===== config.mk =====
export PLATFORM = asap7
export DESIGN_NAME = dut_scan_faulty
export DESIGN_NICKNAME = d
export VERILOG_FILES = /design/src/rtl/scan_fault_pkg.sv /design/src/rtl/scan_cell.sv /design/src/rtl/dut_scan_faulty.sv
export SDC_FILE = /design/constraint.sdc
export NUM_CORES = 1
export LEC_CHECK = 0
export BUFFER_PORTS_ARGS = -buffer_cell BUFx2_ASAP7_75t_R
export CORE_AREA = 1 1 5.1 5.3
export CORNER = TC
export CTS_CLUSTER_DIAMETER = 20
export DETAILED_ROUTE_END_ITERATION = 7
export DIE_AREA = 0 0 6.1 6.3
export HOLD_SLACK_MARGIN = 12.0
export SYNTH_ARGS = -nofsm -noshare
export SYNTH_HDL_FRONTEND = slang
export SYNTH_HIERARCHICAL = 1
export SYNTH_MINIMUM_KEEP_SIZE = 0
export SYNTH_SLANG_ARGS = --single-unit

===== constraint.sdc =====
# times in ps, capacitances in fF
create_clock -name sclk -period 180 [get_ports sclk]
set_input_delay 27 -clock sclk [delete_from_list [all_inputs] [get_ports sclk]]
set_output_delay 27 -clock sclk [all_outputs]
set_load 0.5 [all_outputs]

===== src/rtl/scan_fault_pkg.sv =====
// Shared definitions for the fault-injectable scan chain: default chain
// length and the stuck-at value encoding.
// Fault injection is compiled in only when SCAN_FAULT_INJECT_EN is defined.
package scan_fault_pkg;

    localparam int DEFAULT_CHAIN_LEN = 8;

    typedef enum logic {
        SA0 = 1'b0,
        SA1 = 1'b1
    } sa_value_e;

    function automatic sa_value_e to_sa(input logic v);
        return v ? SA1 : SA0;
    endfunction

endpackage


===== src/rtl/scan_cell.sv =====
// Single scan cell: async-reset flop with shift/hold and an output force mux
// used to model a stuck-at fault on this cell.
module scan_cell
    import scan_fault_pkg::*;
(
    input  logic      sclk,
    input  logic      rst_n,
    input  logic      se,
    input  logic      d,
    input  logic      force_en,
    input  sa_value_e force_val,
    output logic      eff
);

    logic q;

    // Shift in d when se is high, otherwise hold; reset clears asynchronously
    always_ff @(posedge sclk or negedge rst_n) begin
        if (!rst_n) begin
            q <= 1'b0;
        end else if (se) begin
            q <= d;
        end
    end

    // The flop keeps capturing under a fault; only what it presents is forced
    always_comb begin
        eff = q;
        if (force_en) begin
            eff = logic'(force_val);
        end
    end

endmodule


===== src/rtl/dut_scan_faulty.sv =====
// Scan chain of CHAIN_LEN cells with optional stuck-at fault injection on one
// selectable cell. Define SCAN_FAULT_INJECT_EN to enable injection; without
// it the fault ports are present but ignored and the chain is golden.
module dut_scan_faulty
    import scan_fault_pkg::*;
#(
    parameter int CHAIN_LEN = DEFAULT_CHAIN_LEN,
    parameter int IDX_W     = $clog2(CHAIN_LEN)
) (
    input  logic             sclk,
    input  logic             rst_n,
    input  logic             se,
    input  logic             si,
    output logic             so,
    input  logic             fault_en,
    input  logic [IDX_W-1:0] fault_idx,
    input  logic             fault_sa_value
);

    logic [CHAIN_LEN-1:0] eff;
    logic [CHAIN_LEN-1:0] chain_in;
    logic [CHAIN_LEN-1:0] fault_hit;
    sa_value_e            sa_val;

    // Each cell takes the effective (possibly forced) output of its neighbour
    assign chain_in = {eff[CHAIN_LEN-2:0], si};

`ifdef SCAN_FAULT_INJECT_EN
    // One-hot fault decode; indices beyond the chain never match any cell
    always_comb begin
        fault_hit = '0;
        for (int unsigned i = 0; i < CHAIN_LEN; i++) begin
            if (fault_en && (fault_idx == IDX_W'(i))) begin
                fault_hit[i] = 1'b1;
            end
        end
    end

    assign sa_val = to_sa(fault_sa_value);
`else
    logic unused_fault;

    assign fault_hit    = '0;
    assign sa_val       = SA0;
    assign unused_fault = ^{fault_en, fault_idx, fault_sa_value};
`endif

    for (genvar g = 0; g < CHAIN_LEN; g++) begin : g_cell
        scan_cell u_cell (
            .sclk      (sclk),
            .rst_n     (rst_n),
            .se        (se),
            .d         (chain_in[g]),
            .force_en  (fault_hit[g]),
            .force_val (sa_val),
            .eff       (eff[g])
        );
    end

    assign so = eff[CHAIN_LEN-1];

endmodule


===== asap7_excerpts/config.mk =====
# From asap7/config.mk (excerpt)
# The design's config.mk overrides what is set with ?=.
export DONT_USE_CELLS          = *x1p*_ASAP7* *xp*_ASAP7*
export DONT_USE_CELLS          += SDF* ICG*
export PLACE_DENSITY ?= 0.60
export MIN_ROUTING_LAYER       ?= M2
export MIN_CLK_ROUTING_LAYER   ?= M4
export MAX_ROUTING_LAYER       ?= M7

===== asap7_excerpts/tech.lef =====
# From asap7/lef/asap7_tech_1x_201209.lef (excerpt)
LAYER M2
  TYPE ROUTING ;
  DIRECTION HORIZONTAL ;
  WIDTH 0.018 ;
  PITCH 0.045 0.036 ;
END M2
LAYER M3
  TYPE ROUTING ;
  DIRECTION VERTICAL ;
  PITCH 0.036 ;
  WIDTH 0.018 ;
END M3
LAYER M4
  TYPE ROUTING ;
  DIRECTION HORIZONTAL ;
  PITCH 0.048 ;
  WIDTH 0.024 ;
END M4
LAYER M5
  TYPE ROUTING ;
  DIRECTION VERTICAL ;
  PITCH 0.048 ;
  WIDTH 0.024 ;
END M5
LAYER M6
  TYPE ROUTING ;
  DIRECTION HORIZONTAL ;
  PITCH 0.064 ;
  WIDTH 0.032 ;
END M6
LAYER M7
  TYPE ROUTING ;
  DIRECTION VERTICAL ;
  PITCH 0.064 ;
  WIDTH 0.032 ;
  TYPE ROUTING ;
  DIRECTION VERTICAL ;
END M7
# From asap7/lef/asap7sc7p5t_28_R_1x_220121a.lef (excerpt)
SITE asap7sc7p5t
  CLASS CORE ;
  SIZE 0.054 BY 0.270 ;
END asap7sc7p5t

===== asap7_excerpts/setRC.tcl =====
# From asap7/setRC.tcl (excerpt)
# kohm/um and fF/um, for estimates until the routed wires are extracted.
set_layer_rc -layer M2 -resistance 4.62311E-02 -capacitance 1.84542E-01
set_layer_rc -layer M3 -resistance 3.63251E-02 -capacitance 1.53955E-01
set_layer_rc -layer M4 -resistance 2.03083E-02 -capacitance 1.89434E-01
set_layer_rc -layer M5 -resistance 1.93005E-02 -capacitance 1.71593E-01
set_layer_rc -layer M6 -resistance 1.18619E-02 -capacitance 1.76146E-01
set_layer_rc -layer M7 -resistance 1.25311E-02 -capacitance 1.47030E-01
set_wire_rc -signal -resistance 3.23151E-02 -capacitance 1.73323E-01
set_wire_rc -clock -resistance 5.13971E-02 -capacitance 1.44549E-01

===== asap7_excerpts/cells.lib =====
/* An excerpt, not the whole library; the values are those that the flow read. Cells: for some kinds
   of gate, the type with the most total area after synthesis (run 1). It also covers part of the
   worst setup path after layout (run 1). Some of that path's arcs have their delay table, in full.
   The other tables are samples, cut to their first index points. All files have the units and
   conditions of the first. Other cells, attributes and tables are omitted. */
/* asap7/lib/NLDM/asap7sc7p5t_AO_RVT_TT_nldm_211120.lib.gz */
library (asap7sc7p5t_AO_RVT_TT_nldm_211120) {
  delay_model : table_lookup;
  capacitive_load_unit (1,ff);
  leakage_power_unit : "1pW";
  time_unit : "1ps";
  voltage_unit : "1V";
  input_threshold_pct_fall : 50;
  input_threshold_pct_rise : 50;
  nom_temperature : 25;
  nom_voltage : 0.7;
  output_threshold_pct_fall : 50;
  output_threshold_pct_rise : 50;
  slew_lower_threshold_pct_fall : 10;
  slew_lower_threshold_pct_rise : 10;
  slew_upper_threshold_pct_fall : 90;
  slew_upper_threshold_pct_rise : 90;
  operating_conditions (PVT_0P7V_25C) {
    process : 1;
    temperature : 25;
    voltage : 0.7;
  }
  cell (AO21x2_ASAP7_75t_R) {
    area : 0.10206;
    leakage_power () {
      value : 173.034;
    }
    pin (Y) {
      direction : output;
      function : "(A1 * A2) + (B)";
    }
    pin (A1) {
      direction : input;
      capacitance : 0.556339;
      rise_capacitance : 0.556339;
      fall_capacitance : 0.548766;
    }
    pin (A2) {
      direction : input;
      capacitance : 0.5718;
      rise_capacitance : 0.5718;
      fall_capacitance : 0.571398;
    }
    pin (B) {
      direction : input;
      capacitance : 0.572446;
      rise_capacitance : 0.565206;
      fall_capacitance : 0.572446;
    }
  }
}
/* asap7/lib/NLDM/asap7sc7p5t_INVBUF_RVT_TT_nldm_220122.lib.gz */
library (asap7sc7p5t_INVBUF_RVT_TT_nldm_211120) {
  lu_table_template (delay_template_7x7_x1) {
    variable_1 : input_net_transition;
    variable_2 : total_output_net_capacitance;
  }
  cell (BUFx3_ASAP7_75t_R) {
    area : 0.08748;
    pin (Y) {
      direction : output;
      function : "A";
      timing () {
        related_pin : "A";
        timing_sense : positive_unate;
        timing_type : combinational;
        cell_fall (delay_template_7x7_x1) {
          index_1 ("5, 10, 20, 40, 80, 160, 320");
          index_2 ("1.44, 2.88, 5.76, 11.52, 23.04, 46.08, 92.16");
          values ( \
            "16.6395, 18.8667, 22.6254, 29.2754, 41.9648, 67.0208, 116.975", \
            "18.3329, 20.5664, 24.3236, 30.9962, 43.6936, 68.7655, 118.733", \
            "22.0225, 24.2364, 27.9728, 34.4761, 47.1618, 72.2073, 122.171", \
            "28.2286, 30.5576, 34.4179, 41.1153, 53.6814, 78.6843, 128.637", \
            "36.802, 39.3076, 43.3931, 50.3196, 63.009, 88.0221, 137.98", \
            "48.5232, 51.374, 55.7983, 62.9923, 75.8811, 100.929, 150.946", \
            "64.3952, 67.6884, 72.6856, 80.5673, 93.6845, 118.575, 168.232" \
          );
        }
      }
    }
    pin (A) {
      direction : input;
      capacitance : 0.62959;
      rise_capacitance : 0.62959;
      fall_capacitance : 0.629566;
    }
  }
}
/* asap7/lib/NLDM/asap7sc7p5t_SEQ_RVT_TT_nldm_220123.lib */
library (asap7sc7p5t_SEQ_RVT_TT_nldm_220123) {
  lu_table_template (delay_template_7x7) {
    variable_1 : input_net_transition;
    variable_2 : total_output_net_capacitance;
  }
  power_lut_template (passive_power_template_7x1) {
    variable_1 : input_transition_time;
  }
  cell (DFFASRHQNx1_ASAP7_75t_R) {
    area : 0.37908;
    leakage_power () {
      value : 288.555;
    }
    pin (QN) {
      direction : output;
      function : "IQN";
      timing () {
        related_pin : "CLK";
        timing_sense : non_unate;
        timing_type : rising_edge;
        cell_rise (delay_template_7x7) {
          index_1 ("5, 10, 20, 40, 80, 160, 320");
          index_2 ("0.72, 1.44, 2.88, 5.76, 11.52, 23.04, 46.08");
          values ( \
            "51.286, 56.4726, 65.0016, 79.1087, 103.387, 149.391, 240.437", \
            "53.0107, 58.1956, 66.7304, 80.8384, 105.117, 151.12, 242.151", \
            "56.3661, 61.5683, 70.0939, 84.197, 108.496, 154.343, 245.679", \
            "61.9452, 67.1315, 75.668, 89.7751, 114.05, 160.054, 251.087", \
            "69.8395, 75.034, 83.5705, 97.6775, 121.97, 167.944, 259.157", \
            "80.5917, 85.7686, 94.3048, 108.414, 132.658, 178.637, 269.669", \
            "94.6007, 99.7828, 108.309, 122.414, 146.703, 192.672, 283.54" \
          );
        }
      }
    }
    pin (CLK) {
      direction : input;
      capacitance : 0.462899;
      rise_capacitance : 0.462899;
      fall_capacitance : 0.461096;
      internal_power () {
        when : "(!D * !RESETN * !SETN * !QN)";
        rise_power (passive_power_template_7x1) {
          index_1 ("5, 10");
          values ( \
            "0.267014, 0.264108" \
          );
        }
      }
    }
    pin (D) {
      direction : input;
      capacitance : 0.561679;
      rise_capacitance : 0.561679;
      fall_capacitance : 0.558755;
    }
    pin (RESETN) {
      direction : input;
      capacitance : 0.73979;
      rise_capacitance : 0.73979;
      fall_capacitance : 0.737324;
    }
    pin (SETN) {
      direction : input;
      capacitance : 1.07945;
      rise_capacitance : 1.07724;
      fall_capacitance : 1.07945;
    }
    ff (IQN,IQNN) {
      clear : "!SETN";
      clocked_on : "CLK";
      next_state : "!D";
      preset : "!RESETN";
    }
  }
}
/* asap7/lib/NLDM/asap7sc7p5t_SIMPLE_RVT_TT_nldm_211120.lib.gz */
library (asap7sc7p5t_SIMPLE_RVT_TT_nldm_211120) {
  lu_table_template (delay_template_7x7_x1) {
    variable_1 : input_net_transition;
    variable_2 : total_output_net_capacitance;
  }
  cell (NOR2x1_ASAP7_75t_R) {
    area : 0.08748;
    leakage_power () {
      value : 82.0628;
    }
    pin (Y) {
      direction : output;
      function : "(!A * !B)";
      timing () {
        related_pin : "B";
        timing_sense : negative_unate;
        timing_type : combinational;
        cell_fall (delay_template_7x7_x1) {
          index_1 ("5, 10, 20, 40, 80, 160, 320");
          index_2 ("0.72, 1.44, 2.88, 5.76, 11.52, 23.04, 46.08");
          values ( \
            "7.43746, 9.9339, 14.7059, 24.0768, 42.7838, 80.1094, 154.764", \
            "9.06089, 11.5417, 16.4448, 25.7787, 44.5342, 81.8424, 156.466", \
            "11.6821, 14.8341, 19.867, 29.299, 48.0189, 85.2409, 159.968", \
            "15.2783, 19.5744, 26.2043, 36.3938, 55.0684, 92.5107, 166.811", \
            "20.1884, 25.9605, 35.1044, 48.7026, 69.7167, 107.044, 181.205", \
            "26.9752, 34.8514, 47.2917, 66.0905, 94.0984, 135.964, 210.14", \
            "36.3657, 47.0843, 63.6853, 89.4632, 127.108, 184.665, 268.804" \
          );
        }
      }
    }
    pin (A) {
      direction : input;
      capacitance : 1.00136;
      rise_capacitance : 0.963743;
      fall_capacitance : 1.00136;
    }
    pin (B) {
      direction : input;
      capacitance : 1.01718;
      rise_capacitance : 1.01718;
      fall_capacitance : 1.01471;
    }
  }
  cell (TIEHIx1_ASAP7_75t_R) {
    area : 0.04374;
    leakage_power () {
      value : 0.876833;
    }
    pin (H) {
      direction : output;
      function : "1";
    }
  }
}

The excerpt's cells in the synthesized netlist (run 1).
Cells by type: DFFASRHQNx1 (number 8, total area 3.033 um2); AO21x2 (number 16, total area 1.633 um2); NOR2x1 (number 16, total area 1.400 um2); TIEHIx1 (number 8, total area 0.350 um2); types not in the excerpt (1) (number 1, total area 0.044 um2); all cells (number 49, total area 6.459 um2).

Cell delays on the worst setup path of the routed design (run 1). Extracted parasitics: loads include the wires, and delays are computed at the effective capacitance, not at the whole load.

Path type: register -> output. Launch clock arrival: 36.6 ps.

Arc by arc: DFFASRHQNx1 (timing arc CLK->QN, edge in and out rise->rise, wire delay to the input 0.0 ps, input slew 14.8 ps, fanout 2, load capacitance 1.86 fF, arc delay 62.2 ps); NOR2x1 (timing arc B->Y, edge in and out rise->fall, wire delay to the input 0.2 ps, input slew 30.5 ps, fanout 1, load capacitance 0.65 fF, arc delay 13.2 ps); AO21x2 (timing arc B->Y, edge in and out fall->fall, wire delay to the input 0.1 ps, input slew 12.6 ps, fanout 1, load capacitance 0.67 fF, arc delay 21.1 ps); BUFx3 (timing arc A->Y, edge in and out fall->fall, wire delay to the input 0.0 ps, input slew 8.7 ps, fanout 1, load capacitance 0.62 fF, arc delay 16.6 ps).

Arrival time: 150.1 ps. Required time: 153.0 ps. Path slack: 2.9 ps.

==> results of run 1 <==
-- routing by layer --
layer / routed length [µm] / vias up
M7: 0 / -
M6: 0 / 0
M5: 5 / 0
M4: 6 / 7
M3: 37 / 17
M2: 28 / 207
M1: - / 190
-- critical path: stages, from the launching register on --
cell and delay [ps]:
DFFASRHQNx1_ASAP7_75t_R 62, NOR2x1_ASAP7_75t_R 13, AO21x2_ASAP7_75t_R 21, BUFx3_ASAP7_75t_R 17
-- cell usage after synthesis --
| cell | number | area, µm² |
|---|---|---|
| TIEHIx1_ASAP7_75t_R | 8 | 0.350 |
| TIELOx1_ASAP7_75t_R | 1 | 0.0437 |
| DFFASRHQNx1_ASAP7_75t_R | 8 | 3.03 |
| NOR2x1_ASAP7_75t_R | 16 | 1.40 |
| AO21x2_ASAP7_75t_R | 16 | 1.63 |
-- cell type report --
| class | count | area share |
|---|---|---|
| clock buffers | 3 | 0.0238 |
| multi-input cells | 32 | 0.331 |
| flip-flops and latches | 8 | 0.331 |
| well taps | 30 | 0.0954 |
| tie cells | 32 | 0.153 |
| repair buffers | 8 | 0.0668 |
-- stage by stage --
step	instances	setup slack, ps	total power, mW	area, µm²
finish	113	2.95	0.117	9.17
global route	113	-4.16	0.122	9.17
floorplan	72	52.0	0.0756	7.46
detailed placement	106	36.6	0.0816	8.63
CTS	112	0.111	0.117	9.08
global placement	106	39.6	0.0813	8.63
-- logic make-up (layout without fill, tap and decap cells) --
kind of cell           Yosys count  count (layout)
AO/OA/AOI/OAI                   16              16
buffers and inverters            0              11
AND/OR/NAND/NOR                 16              16
other                            9              32
flip-flops                       8               8
-- path summary, 6_finish.rpt --
check                              startpoint                 end  slack (ps)  depth (start not counted)
setup / recovery           g_cell[7].u_cell/q                  so           3                          3
max in group asynchronous               rst_n  g_cell[1].u_cell/q         150                          3
hold reg to reg            g_cell[5].u_cell/q  g_cell[5].u_cell/q          81                          2
setup reg to reg           g_cell[1].u_cell/q  g_cell[2].u_cell/q          45                          3
hold / removal                          rst_n  g_cell[0].u_cell/q          16                          3
min in group sclk                          si  g_cell[0].u_cell/q          30                          3
-- power breakdown --
group          leakage [nW]  internal, mW  switching (mW)
Sequential             1.35        0.0481         0.00536
Combinational          3.16        0.0171          0.0126
Clock                 0.205        0.0170          0.0166
-- repair_timing --
action | 4_1_cts | 5_1_grt
endpoints found under the hold margin | 8 | 1
endpoints found under the setup margin | 1 | 1
gates cloned | 0 | 0
pin swaps | 1 | 0
gates resized for setup | 0 | 1
hold buffers | 2 | 1
setup buffers | 1 | 0
-- placed cells by master, fill, tap and decap left out --
cell,instances
AO21x2_ASAP7_75t_R,16
BUFx2_ASAP7_75t_R,9
BUFx3_ASAP7_75t_R,2
DFFASRHQNx1_ASAP7_75t_R,8
NOR2x1_ASAP7_75t_R,16
TIEHIx1_ASAP7_75t_R,8
TIELOx1_ASAP7_75t_R,24
==> out/summary.txt, run 1 <==
STA
----------------------------------------------------------------------------------------
Crit path time final ......................................................       177 ps
Fmax ......................................................................     5650 MHz
Hold Violations, Final ....................................................            0
Slew headroom .............................................................        0.783
Largest clock skew in the final design ....................................      1.71 ps
Aggregate negative setup slack ............................................         0 ps
Portion of the clock cycle consumed by the worst path in the final layout .        0.984
Setup Viol. Count Final ...................................................            0
Setup repair after global routing missed its margin .......................         true
Measured slew at the worst slew-check pin .................................      69.5 ps
Hold_ws ...................................................................      16.4 ps
Max Transition Viols Final ................................................            0

CLOCKING
----------------------------------------------------------------------------------------
H-tree Lvls ...............................................................            1
Number of sinks driven by the clock tree ..................................            8
CTS Root Buffer Type ...................................................... BUFx2_ASAP7_75t_R
Latest clock arrival within the worst-skew pair ...........................        37 ps
Clk pin slew, worst setup/hold paths ......................................        15 ps
Number of buffers created by CTS ..........................................            3
Maximum buffer depth of the clock tree ....................................            2
CTS tree ..................................................................        built

SYNTHESIS
----------------------------------------------------------------------------------------
Sequential element share of the synthesized area ..........................        0.470
Largest family of logic cells by synthesized area ......................... compound AO/OA/AOI/OAI gates
Number of cells produced by synthesis .....................................           49
Post-Synthesis Mean Instance Area .........................................    0.132 µm²
Count of state elements after synthesis ...................................            8
Simple logic cell fraction of the synthesized area ........................        0.217
Fraction of the mapped netlist area in compound gates .....................        0.253
Adder-cell area share of the yosys netlist ................................            0
Unique cell type count in the Yosys netlist ...............................            5
Synth Warn # ..............................................................           40
Xor-xnor portion of the synthesized cell area .............................            0
Mapped cell area ..........................................................     6.46 µm²

GRT
----------------------------------------------------------------------------------------
Global-route wire length before repair ....................................       135 µm
GRT Total Usage ...........................................................       0.0303
M4 track utilization from global routing ..................................       0.0149
Number of global-route vias before repair .................................          389
M3 demand-to-capacity share in global routing .............................       0.0529
M2 track demand over resource .............................................       0.0540
Most used routing layer in global routing .................................           M2
Overflow left after global routing ........................................            0
Maximum number of pins on one net before global-route repair ..............           17

DETAILED ROUTING
----------------------------------------------------------------------------------------
Total wirelength of the detailed-routed design ............................        78 µm
Number of nets with antenna violations after detailed routing .............            0
Router iterations before antenna repair ...................................            2
Iter 0 DRT Violations .....................................................            7
Avg WL per Cell ...........................................................     0.690 µm
Ratio of routed vias to standard cells ....................................         3.73
Total vias in the final route .............................................          421
Post-route DRC violation count ............................................            0

POWER
----------------------------------------------------------------------------------------
Areal power density over the cells ........................................ 12700 mW/mm²
Static leakage ............................................................      4.71 nW
Maximum vdd drop ..........................................................      2.81 mV

WORST HOLD PATH
----------------------------------------------------------------------------------------
Kind of path behind the tightest hold check ............................... input port to async pin

FINISH
----------------------------------------------------------------------------------------
Number of flip-flops in the largest register ..............................            8
Fillers ...................................................................          112
Post-layout util ..........................................................        0.559
Reg with most FFs ......................................................... g_cell.u_cell/q
Multi-input gate area in the final layout .................................     3.03 µm²
Largest registers ......................................................... g_cell.u_cell/q x8
Fraction of layout cells with a size suffix above 1 .......................        0.325
Total number of nets in the final design ..................................           94
Antenna diode count .......................................................            0
Sequential cell area ......................................................     3.03 µm²
Syn-to-layout area delta ..................................................        42.0%

WORST SETUP PATH
----------------------------------------------------------------------------------------
Worst-path fanout max .....................................................            2
Arrival time at the worst endpoint ........................................       150 ps
Capturing element type of the critical path ...............................  output port
Critical path launch point type ...........................................         flop
Data required time of the critical path ...................................       153 ps
Path type of the worst setup path ......................................... flop to output port

RUN
----------------------------------------------------------------------------------------
Max cap viols .............................................................            0

FLOORPLANNING
----------------------------------------------------------------------------------------
Starting density of the core ..............................................        0.394
Overall die area ..........................................................     38.4 µm²
Top-level I/O count .......................................................           10
Horizontal die dimension ..................................................      6.10 µm
Number of placement rows ..................................................           15
Area inside the core boundary .............................................     16.4 µm²
Die outline height ........................................................      6.30 µm

PLACE
----------------------------------------------------------------------------------------
Number of buffers inserted by port buffering ..............................            4
DP Wirelength .............................................................      63.8 µm
Last weighted congestion value of the routability-driven placer ...........        0.490

STATUS
----------------------------------------------------------------------------------------
Result of the run ......................................................... finished clean

(Power assumes the default switching activity.)
==> run 2: changes to the inputs <==
--- a/config.mk
+++ b/config.mk
@@ -8,6 +8,7 @@
 export BUFFER_PORTS_ARGS = -buffer_cell BUFx2_ASAP7_75t_R
 export CORE_AREA = 1 1 5.1 5.3
 export CORNER = TC
+export CTS_BUF_LIST = BUFx4_ASAP7_75t_R BUFx8_ASAP7_75t_R BUFx16f_ASAP7_75t_R
 export CTS_CLUSTER_DIAMETER = 20
 export DETAILED_ROUTE_END_ITERATION = 7
 export DIE_AREA = 0 0 6.1 6.3
==> out/summary.txt, run 2 (same netlist as run 1, synthesis figures left out) <==
CLOCKING
----------------------------------------------------------------------------------------
Latest clock arrival within the worst-skew pair ...........................        45 ps
H-tree Lvls ...............................................................            1
Maximum buffer depth of the clock tree ....................................            2
Clk pin slew, worst setup/hold paths ......................................        12 ps
CTS Root Buffer Type ...................................................... BUFx4_ASAP7_75t_R
Number of sinks driven by the clock tree ..................................            8
CTS tree ..................................................................        built
Number of buffers created by CTS ..........................................            3

DETAILED ROUTING
----------------------------------------------------------------------------------------
Post-route DRC violation count ............................................            0
Max Used Layer ............................................................           M5
M3 wire len ...............................................................        35 µm
Routed length on M4 .......................................................         7 µm
Ratio of routed vias to standard cells ....................................         3.75
Router iterations before antenna repair ...................................            2
Number of nets with antenna violations after detailed routing .............            0
Total vias in the final route .............................................          428
Total wirelength of the detailed-routed design ............................        78 µm
Length of routed wiring on M2 .............................................        28 µm
Iter 0 DRT Violations .....................................................            3
Avg WL per Cell ...........................................................     0.684 µm

WORST SETUP PATH
----------------------------------------------------------------------------------------
Worst reg-to-reg setup slack ..............................................        46 ps
Path type of the worst setup path ......................................... flop to output port
FF-to-FF Start ............................................................ g_cell[7].u_cell/q
Data required time of the critical path ...................................       153 ps
Capturing element type of the critical path ...............................  output port
Timing startpoint of the critical path .................................... g_cell[7].u_cell/q
End of the worst register-to-register path ................................ g_cell[7].u_cell/q
Critical path launch point type ...........................................         flop
Worst Reg-to-Reg Cells ....................................................            3
Arrival time at the worst endpoint ........................................       158 ps
Worst-path fanout max .....................................................            2

STA
----------------------------------------------------------------------------------------
Hold Violations, Final ....................................................            0
Portion of the clock cycle consumed by the worst path in the final layout .         1.03
Hold_ws ...................................................................      22.3 ps
Final worst setup slack ...................................................     -5.06 ps
Crit path time final ......................................................       185 ps
Max Transition Viols Final ................................................            0
Setup repair after global routing missed its margin .......................         true
Slew headroom .............................................................        0.783
Setup Viol. Count Final ...................................................            1
Fmax ......................................................................     5400 MHz
Aggregate negative setup slack ............................................     -5.06 ps
Largest clock skew in the final design ....................................     0.987 ps
Measured slew at the worst slew-check pin .................................      69.5 ps

PLACE
----------------------------------------------------------------------------------------
Number of buffers inserted by port buffering ..............................            4
Placed insts ..............................................................          106
DP Wirelength .............................................................      63.8 µm
Last weighted congestion value of the routability-driven placer ...........        0.490

FLOORPLANNING
----------------------------------------------------------------------------------------
Overall die area ..........................................................     38.4 µm²
Die outline height ........................................................      6.30 µm
Area inside the core boundary .............................................     16.4 µm²
Horizontal die dimension ..................................................      6.10 µm
Top-level I/O count .......................................................           10
Starting density of the core ..............................................        0.394
Number of placement rows ..................................................           15

GRT
----------------------------------------------------------------------------------------
Overflow left after global routing ........................................            0
GRT Total Usage ...........................................................       0.0305
Global-route wire length before repair ....................................       136 µm
Maximum number of pins on one net before global-route repair ..............           17
Number of global-route vias before repair .................................          388

FINISH
----------------------------------------------------------------------------------------
Syn-to-layout area delta ..................................................        44.5%
Reg with most FFs ......................................................... g_cell.u_cell/q
Commonest cells after routing, fill and taps aside ........................ TIELOx1_ASAP7_75t_R, NOR2x1_ASAP7_75t_R, AO21x2_ASAP7_75t_R, DFFASRHQNx1_ASAP7_75t_R, TIEHIx1_ASAP7_75t_R
Fraction of layout cells with a size suffix above 1 .......................        0.333
Largest registers ......................................................... g_cell.u_cell/q x8
Most common cell after layout, fill and taps aside ........................ TIELOx1_ASAP7_75t_R
Final std cells w/o fill ..................................................          114
Total number of nets in the final design ..................................           95
Number of flip-flops in the largest register ..............................            8
Antenna diode count .......................................................            0
Post-layout util ..........................................................        0.569

STATUS
----------------------------------------------------------------------------------------
Violations in the final reports ........................................... setup timing
Result of the run ......................................................... finished, violations left

WORST HOLD PATH
----------------------------------------------------------------------------------------
Kind of path behind the tightest hold check ............................... input port to flop
Worst Hold Endpoint ....................................................... g_cell[0].u_cell/q
Hold depth ................................................................            3
Hold path startpoint ......................................................           si

POWER
----------------------------------------------------------------------------------------
Maximum vdd drop ..........................................................      3.18 mV
Static leakage ............................................................      4.93 nW
Areal power density over the cells ........................................ 13900 mW/mm²

RUN
----------------------------------------------------------------------------------------
Max cap viols .............................................................            0

==> run 2: cell types whose count changed in the layout (fill, tap and decap cells not counted), sizes merged <==
cell and delta:
BUF +1
==> run 2: what timing repair did <==
action / in CTS / in global routing
endpoints found under the setup margin: 1 / 1
cloned: 0 / 0
hold endpoints to repair: 9 / 0
pin swaps: 1 / 0
hold buffers: 4 / 0
setup buffers: 1 / 0
resized for setup: 1 / 0
==> run 2: final cells by class <==
class / instances / area [µm²]
Tap cell: 30 / 0.875
Sequential cell: 8 / 3.03
Timing Repair Buffer: 9 / 0.685
Fill cell: 112 / 7.07
Multi-Input combinational cell: 32 / 3.03
Clock buffer: 3 / 0.306
Tie cell: 32 / 1.40
==> run 2: worst max-delay path by stage <==
stage	endpoint	slack [ps]
final	so	-5
after CTS	so	-7
after global placement	so	40
after global routing	so	-11
after floorplan	g_cell[1].u_cell/q	52
after detailed placement	so	37
==> run 2: per-stage QoR <==
step                      area (µm²)  power (mW)  setup slack, ps
after floorplan                 7.46      0.0756             52.0
after global placement          8.63      0.0813             39.6
after detailed placement        8.63      0.0816             36.6
after CTS                       9.33       0.131            -6.54
after global routing            9.33       0.135            -10.9
final                           9.33       0.130            -5.06
==> run 2: per-layer routing <==
metal	track usage	vias up
M6	0	0
M1	-	192
M5	0.0272	0
M2	0.0550	209
M4	0.0149	9
M7	0	-
M3	0.0545	18
==> run 2: report_power, final <==
part           internal, mW  switching [mW]
Combinational        0.0174          0.0126
Clock                0.0298          0.0166
Sequential           0.0482         0.00536
==> run 2: critical path: stages (launching register included) <==
cell and delay, ps:
DFFASRHQNx1_ASAP7_75t_R 61, NOR2x1_ASAP7_75t_R 13, AO21x2_ASAP7_75t_R 21, BUFx3_ASAP7_75t_R 17
==> run 3: changes to the inputs <==
--- a/config.mk
+++ b/config.mk
@@ -13,6 +13,7 @@
 export DETAILED_ROUTE_END_ITERATION = 7
 export DIE_AREA = 0 0 6.1 6.3
 export HOLD_SLACK_MARGIN = 12.0
+export PLACE_DENSITY_LB_ADDON = 0.1
 export SYNTH_ARGS = -nofsm -noshare
 export SYNTH_HDL_FRONTEND = slang
 export SYNTH_HIERARCHICAL = 1
==> out/summary.txt, run 3 (same netlist as run 1, synthesis figures left out) <==
STA
----------------------------------------------------------------------------------------
Max Transition Viols Final ................................................            0
Measured slew at the worst slew-check pin .................................      69.3 ps
Hold_ws ...................................................................      22.5 ps
Portion of the clock cycle consumed by the worst path in the final layout .         1.02
Setup Viol. Count Final ...................................................            1
Largest clock skew in the final design ....................................      1.32 ps
Hold Violations, Final ....................................................            0
Crit path time final ......................................................       184 ps
Final worst setup slack ...................................................     -3.79 ps
Setup repair after global routing missed its margin .......................         true
Fmax ......................................................................     5440 MHz
Slew headroom .............................................................        0.783

WORST SETUP PATH
----------------------------------------------------------------------------------------
Critical path launch point type ...........................................         flop
Cell-by-cell listing of the critical path ................................. NOR2x1, AO21x2, BUFx3
Data required time of the critical path ...................................       153 ps
Capturing element type of the critical path ...............................  output port
Number of buffer and inverter stages on the critical path .................            1
Crit path largest cell delay ..............................................        61 ps
Critical-path top delay cell .............................................. DFFASRHQNx1_ASAP7_75t_R
Path type of the worst setup path ......................................... flop to output port
Worst-path fanout max .....................................................            2
Arrival time at the worst endpoint ........................................       157 ps
Delay-heaviest family, CP .................................................   flip-flops

FLOORPLANNING
----------------------------------------------------------------------------------------
Number of placement rows ..................................................           15
Area inside the core boundary .............................................     16.4 µm²
Die outline height ........................................................      6.30 µm
Horizontal die dimension ..................................................      6.10 µm
Starting density of the core ..............................................        0.394
Top-level I/O count .......................................................           10
Overall die area ..........................................................     38.4 µm²

PLACE
----------------------------------------------------------------------------------------
Number of buffers inserted by port buffering ..............................            4
Last weighted congestion value of the routability-driven placer ...........        0.461
DP Wirelength .............................................................      56.2 µm
Setup WS pre-CTS ..........................................................      38.4 ps
Area of placed instances ..................................................     8.63 µm²

FINISH
----------------------------------------------------------------------------------------
Fillers ...................................................................          104
Reg with most FFs ......................................................... g_cell.u_cell/q
Design area ...............................................................     9.33 µm²
Number of flip-flops in the largest register ..............................            8
Antenna diode count .......................................................            0
Most common cell after layout, fill and taps aside ........................ TIELOx1_ASAP7_75t_R
Post-layout util ..........................................................        0.569
Largest registers ......................................................... g_cell.u_cell/q x8
Syn-to-layout area delta ..................................................        44.5%
Fraction of layout cells with a size suffix above 1 .......................        0.333
Total number of nets in the final design ..................................           95
Commonest cells after routing, fill and taps aside ........................ TIELOx1_ASAP7_75t_R, NOR2x1_ASAP7_75t_R, AO21x2_ASAP7_75t_R, DFFASRHQNx1_ASAP7_75t_R, TIEHIx1_ASAP7_75t_R

CLOCKING
----------------------------------------------------------------------------------------
Latest clock arrival within the worst-skew pair ...........................        45 ps
Maximum buffer depth of the clock tree ....................................            2
Clk pin slew, worst setup/hold paths ......................................        12 ps
H-tree Lvls ...............................................................            1
Number of buffers created by CTS ..........................................            3
Number of sinks driven by the clock tree ..................................            8
CTS tree ..................................................................        built
CTS Root Buffer Type ...................................................... BUFx4_ASAP7_75t_R

POWER
----------------------------------------------------------------------------------------
Fraction of power consumed by sequential logic ............................        0.414
Areal power density over the cells ........................................ 13800 mW/mm²
Maximum vdd drop ..........................................................      3.07 mV
Final Total Pwr ...........................................................     0.129 mW
Switching Share ...........................................................        0.262
Proportion of power drawn by combinational gates ..........................        0.232
Static leakage ............................................................      4.93 nW
Fraction of power consumed by the clock network ...........................        0.354
Switching pwr .............................................................    0.0338 mW
Internal power ............................................................    0.0953 mW

STATUS
----------------------------------------------------------------------------------------
Violations in the final reports ........................................... setup timing
Result of the run ......................................................... finished, violations left

RUN
----------------------------------------------------------------------------------------
Max cap viols .............................................................            0

DETAILED ROUTING
----------------------------------------------------------------------------------------
Number of nets with antenna violations after detailed routing .............            0
Total vias in the final route .............................................          412
Post-route DRC violation count ............................................            0
Iter 0 DRT Violations .....................................................            0
Router iterations before antenna repair ...................................            1
Ratio of routed vias to standard cells ....................................         3.61
Total wirelength of the detailed-routed design ............................        70 µm
Avg WL per Cell ...........................................................     0.614 µm

GRT
----------------------------------------------------------------------------------------
Number of global-route vias before repair .................................          372
GRT Total Usage ...........................................................       0.0264
Maximum number of pins on one net before global-route repair ..............           17
Global-route wire length before repair ....................................       124 µm
Overflow left after global routing ........................................            0

WORST HOLD PATH
----------------------------------------------------------------------------------------
Kind of path behind the tightest hold check ............................... input port to flop

run 3: cell counts in the layout (fill, tap and decap cells not counted):
No cell type changed its count.
run 3: cell type report:
cell class	count	area (µm²)	area share
multi-input combinational	32	3.03	0.325
sequential	8	3.03	0.325
clock buffer	3	0.306	0.0328
timing repair buffer	9	0.685	0.0734
tap	30	0.875	0.0938
tie	32	1.40	0.150
run 3: through the flow:
stage,std cells,TNS [ps]
finish,114,-3.79
global route,114,-8.14
CTS,114,-4.76
detailed placement,106,0
global placement,106,0
floorplan,72,0
run 3: power groups by stage:
stage          sequential [mW]  clock, mW  combinational [mW]
6_report                0.0534     0.0458              0.0299
5_1_grt                 0.0539     0.0483              0.0315
4_1_cts                 0.0536     0.0464              0.0299
3_5_place_dp            0.0544          0              0.0269
3_3_place_gp            0.0545          0              0.0268
2_1_floorplan           0.0539          0              0.0217
run 3: worst paths after layout:
kind,start,to,slack (ps),cells past startpoint
setup / recovery,g_cell[7].u_cell/q,so,-4,3
setup reg to reg,g_cell[1].u_cell/q,g_cell[2].u_cell/q,46,3
hold reg to reg,g_cell[5].u_cell/q,g_cell[5].u_cell/q,81,2
max in group asynchronous,rst_n,g_cell[5].u_cell/q,142,4
min in group asynchronous,rst_n,g_cell[7].u_cell/q,24,4
hold / removal,si,g_cell[0].u_cell/q,22,3
run 3: worst register-to-register path, stage delays in order, from the launching register on:
cell and delay [ps]:
DFFASRHQNx1_ASAP7_75t_R 66, NOR2x1_ASAP7_75t_R 16, AO21x2_ASAP7_75t_R 17, AO21x2_ASAP7_75t_R 19
run 3: what timing repair did:
action,CTS,global route
hold buffers,4,0
pin swaps,1,0
gates resized for setup,1,0
setup buffers,1,0
setup endpoints to repair,1,1
endpoints found under the hold margin,9,0
run 3: per-layer routing:
metal	global-route usage	vias to the layer above	routed length, µm
M1	-	192	-
M2	0.0499	205	30
M3	0.0448	8	31
M4	0.00803	7	2
M5	0.0294	0	7
M6	0	0	0
M7	0	-	0
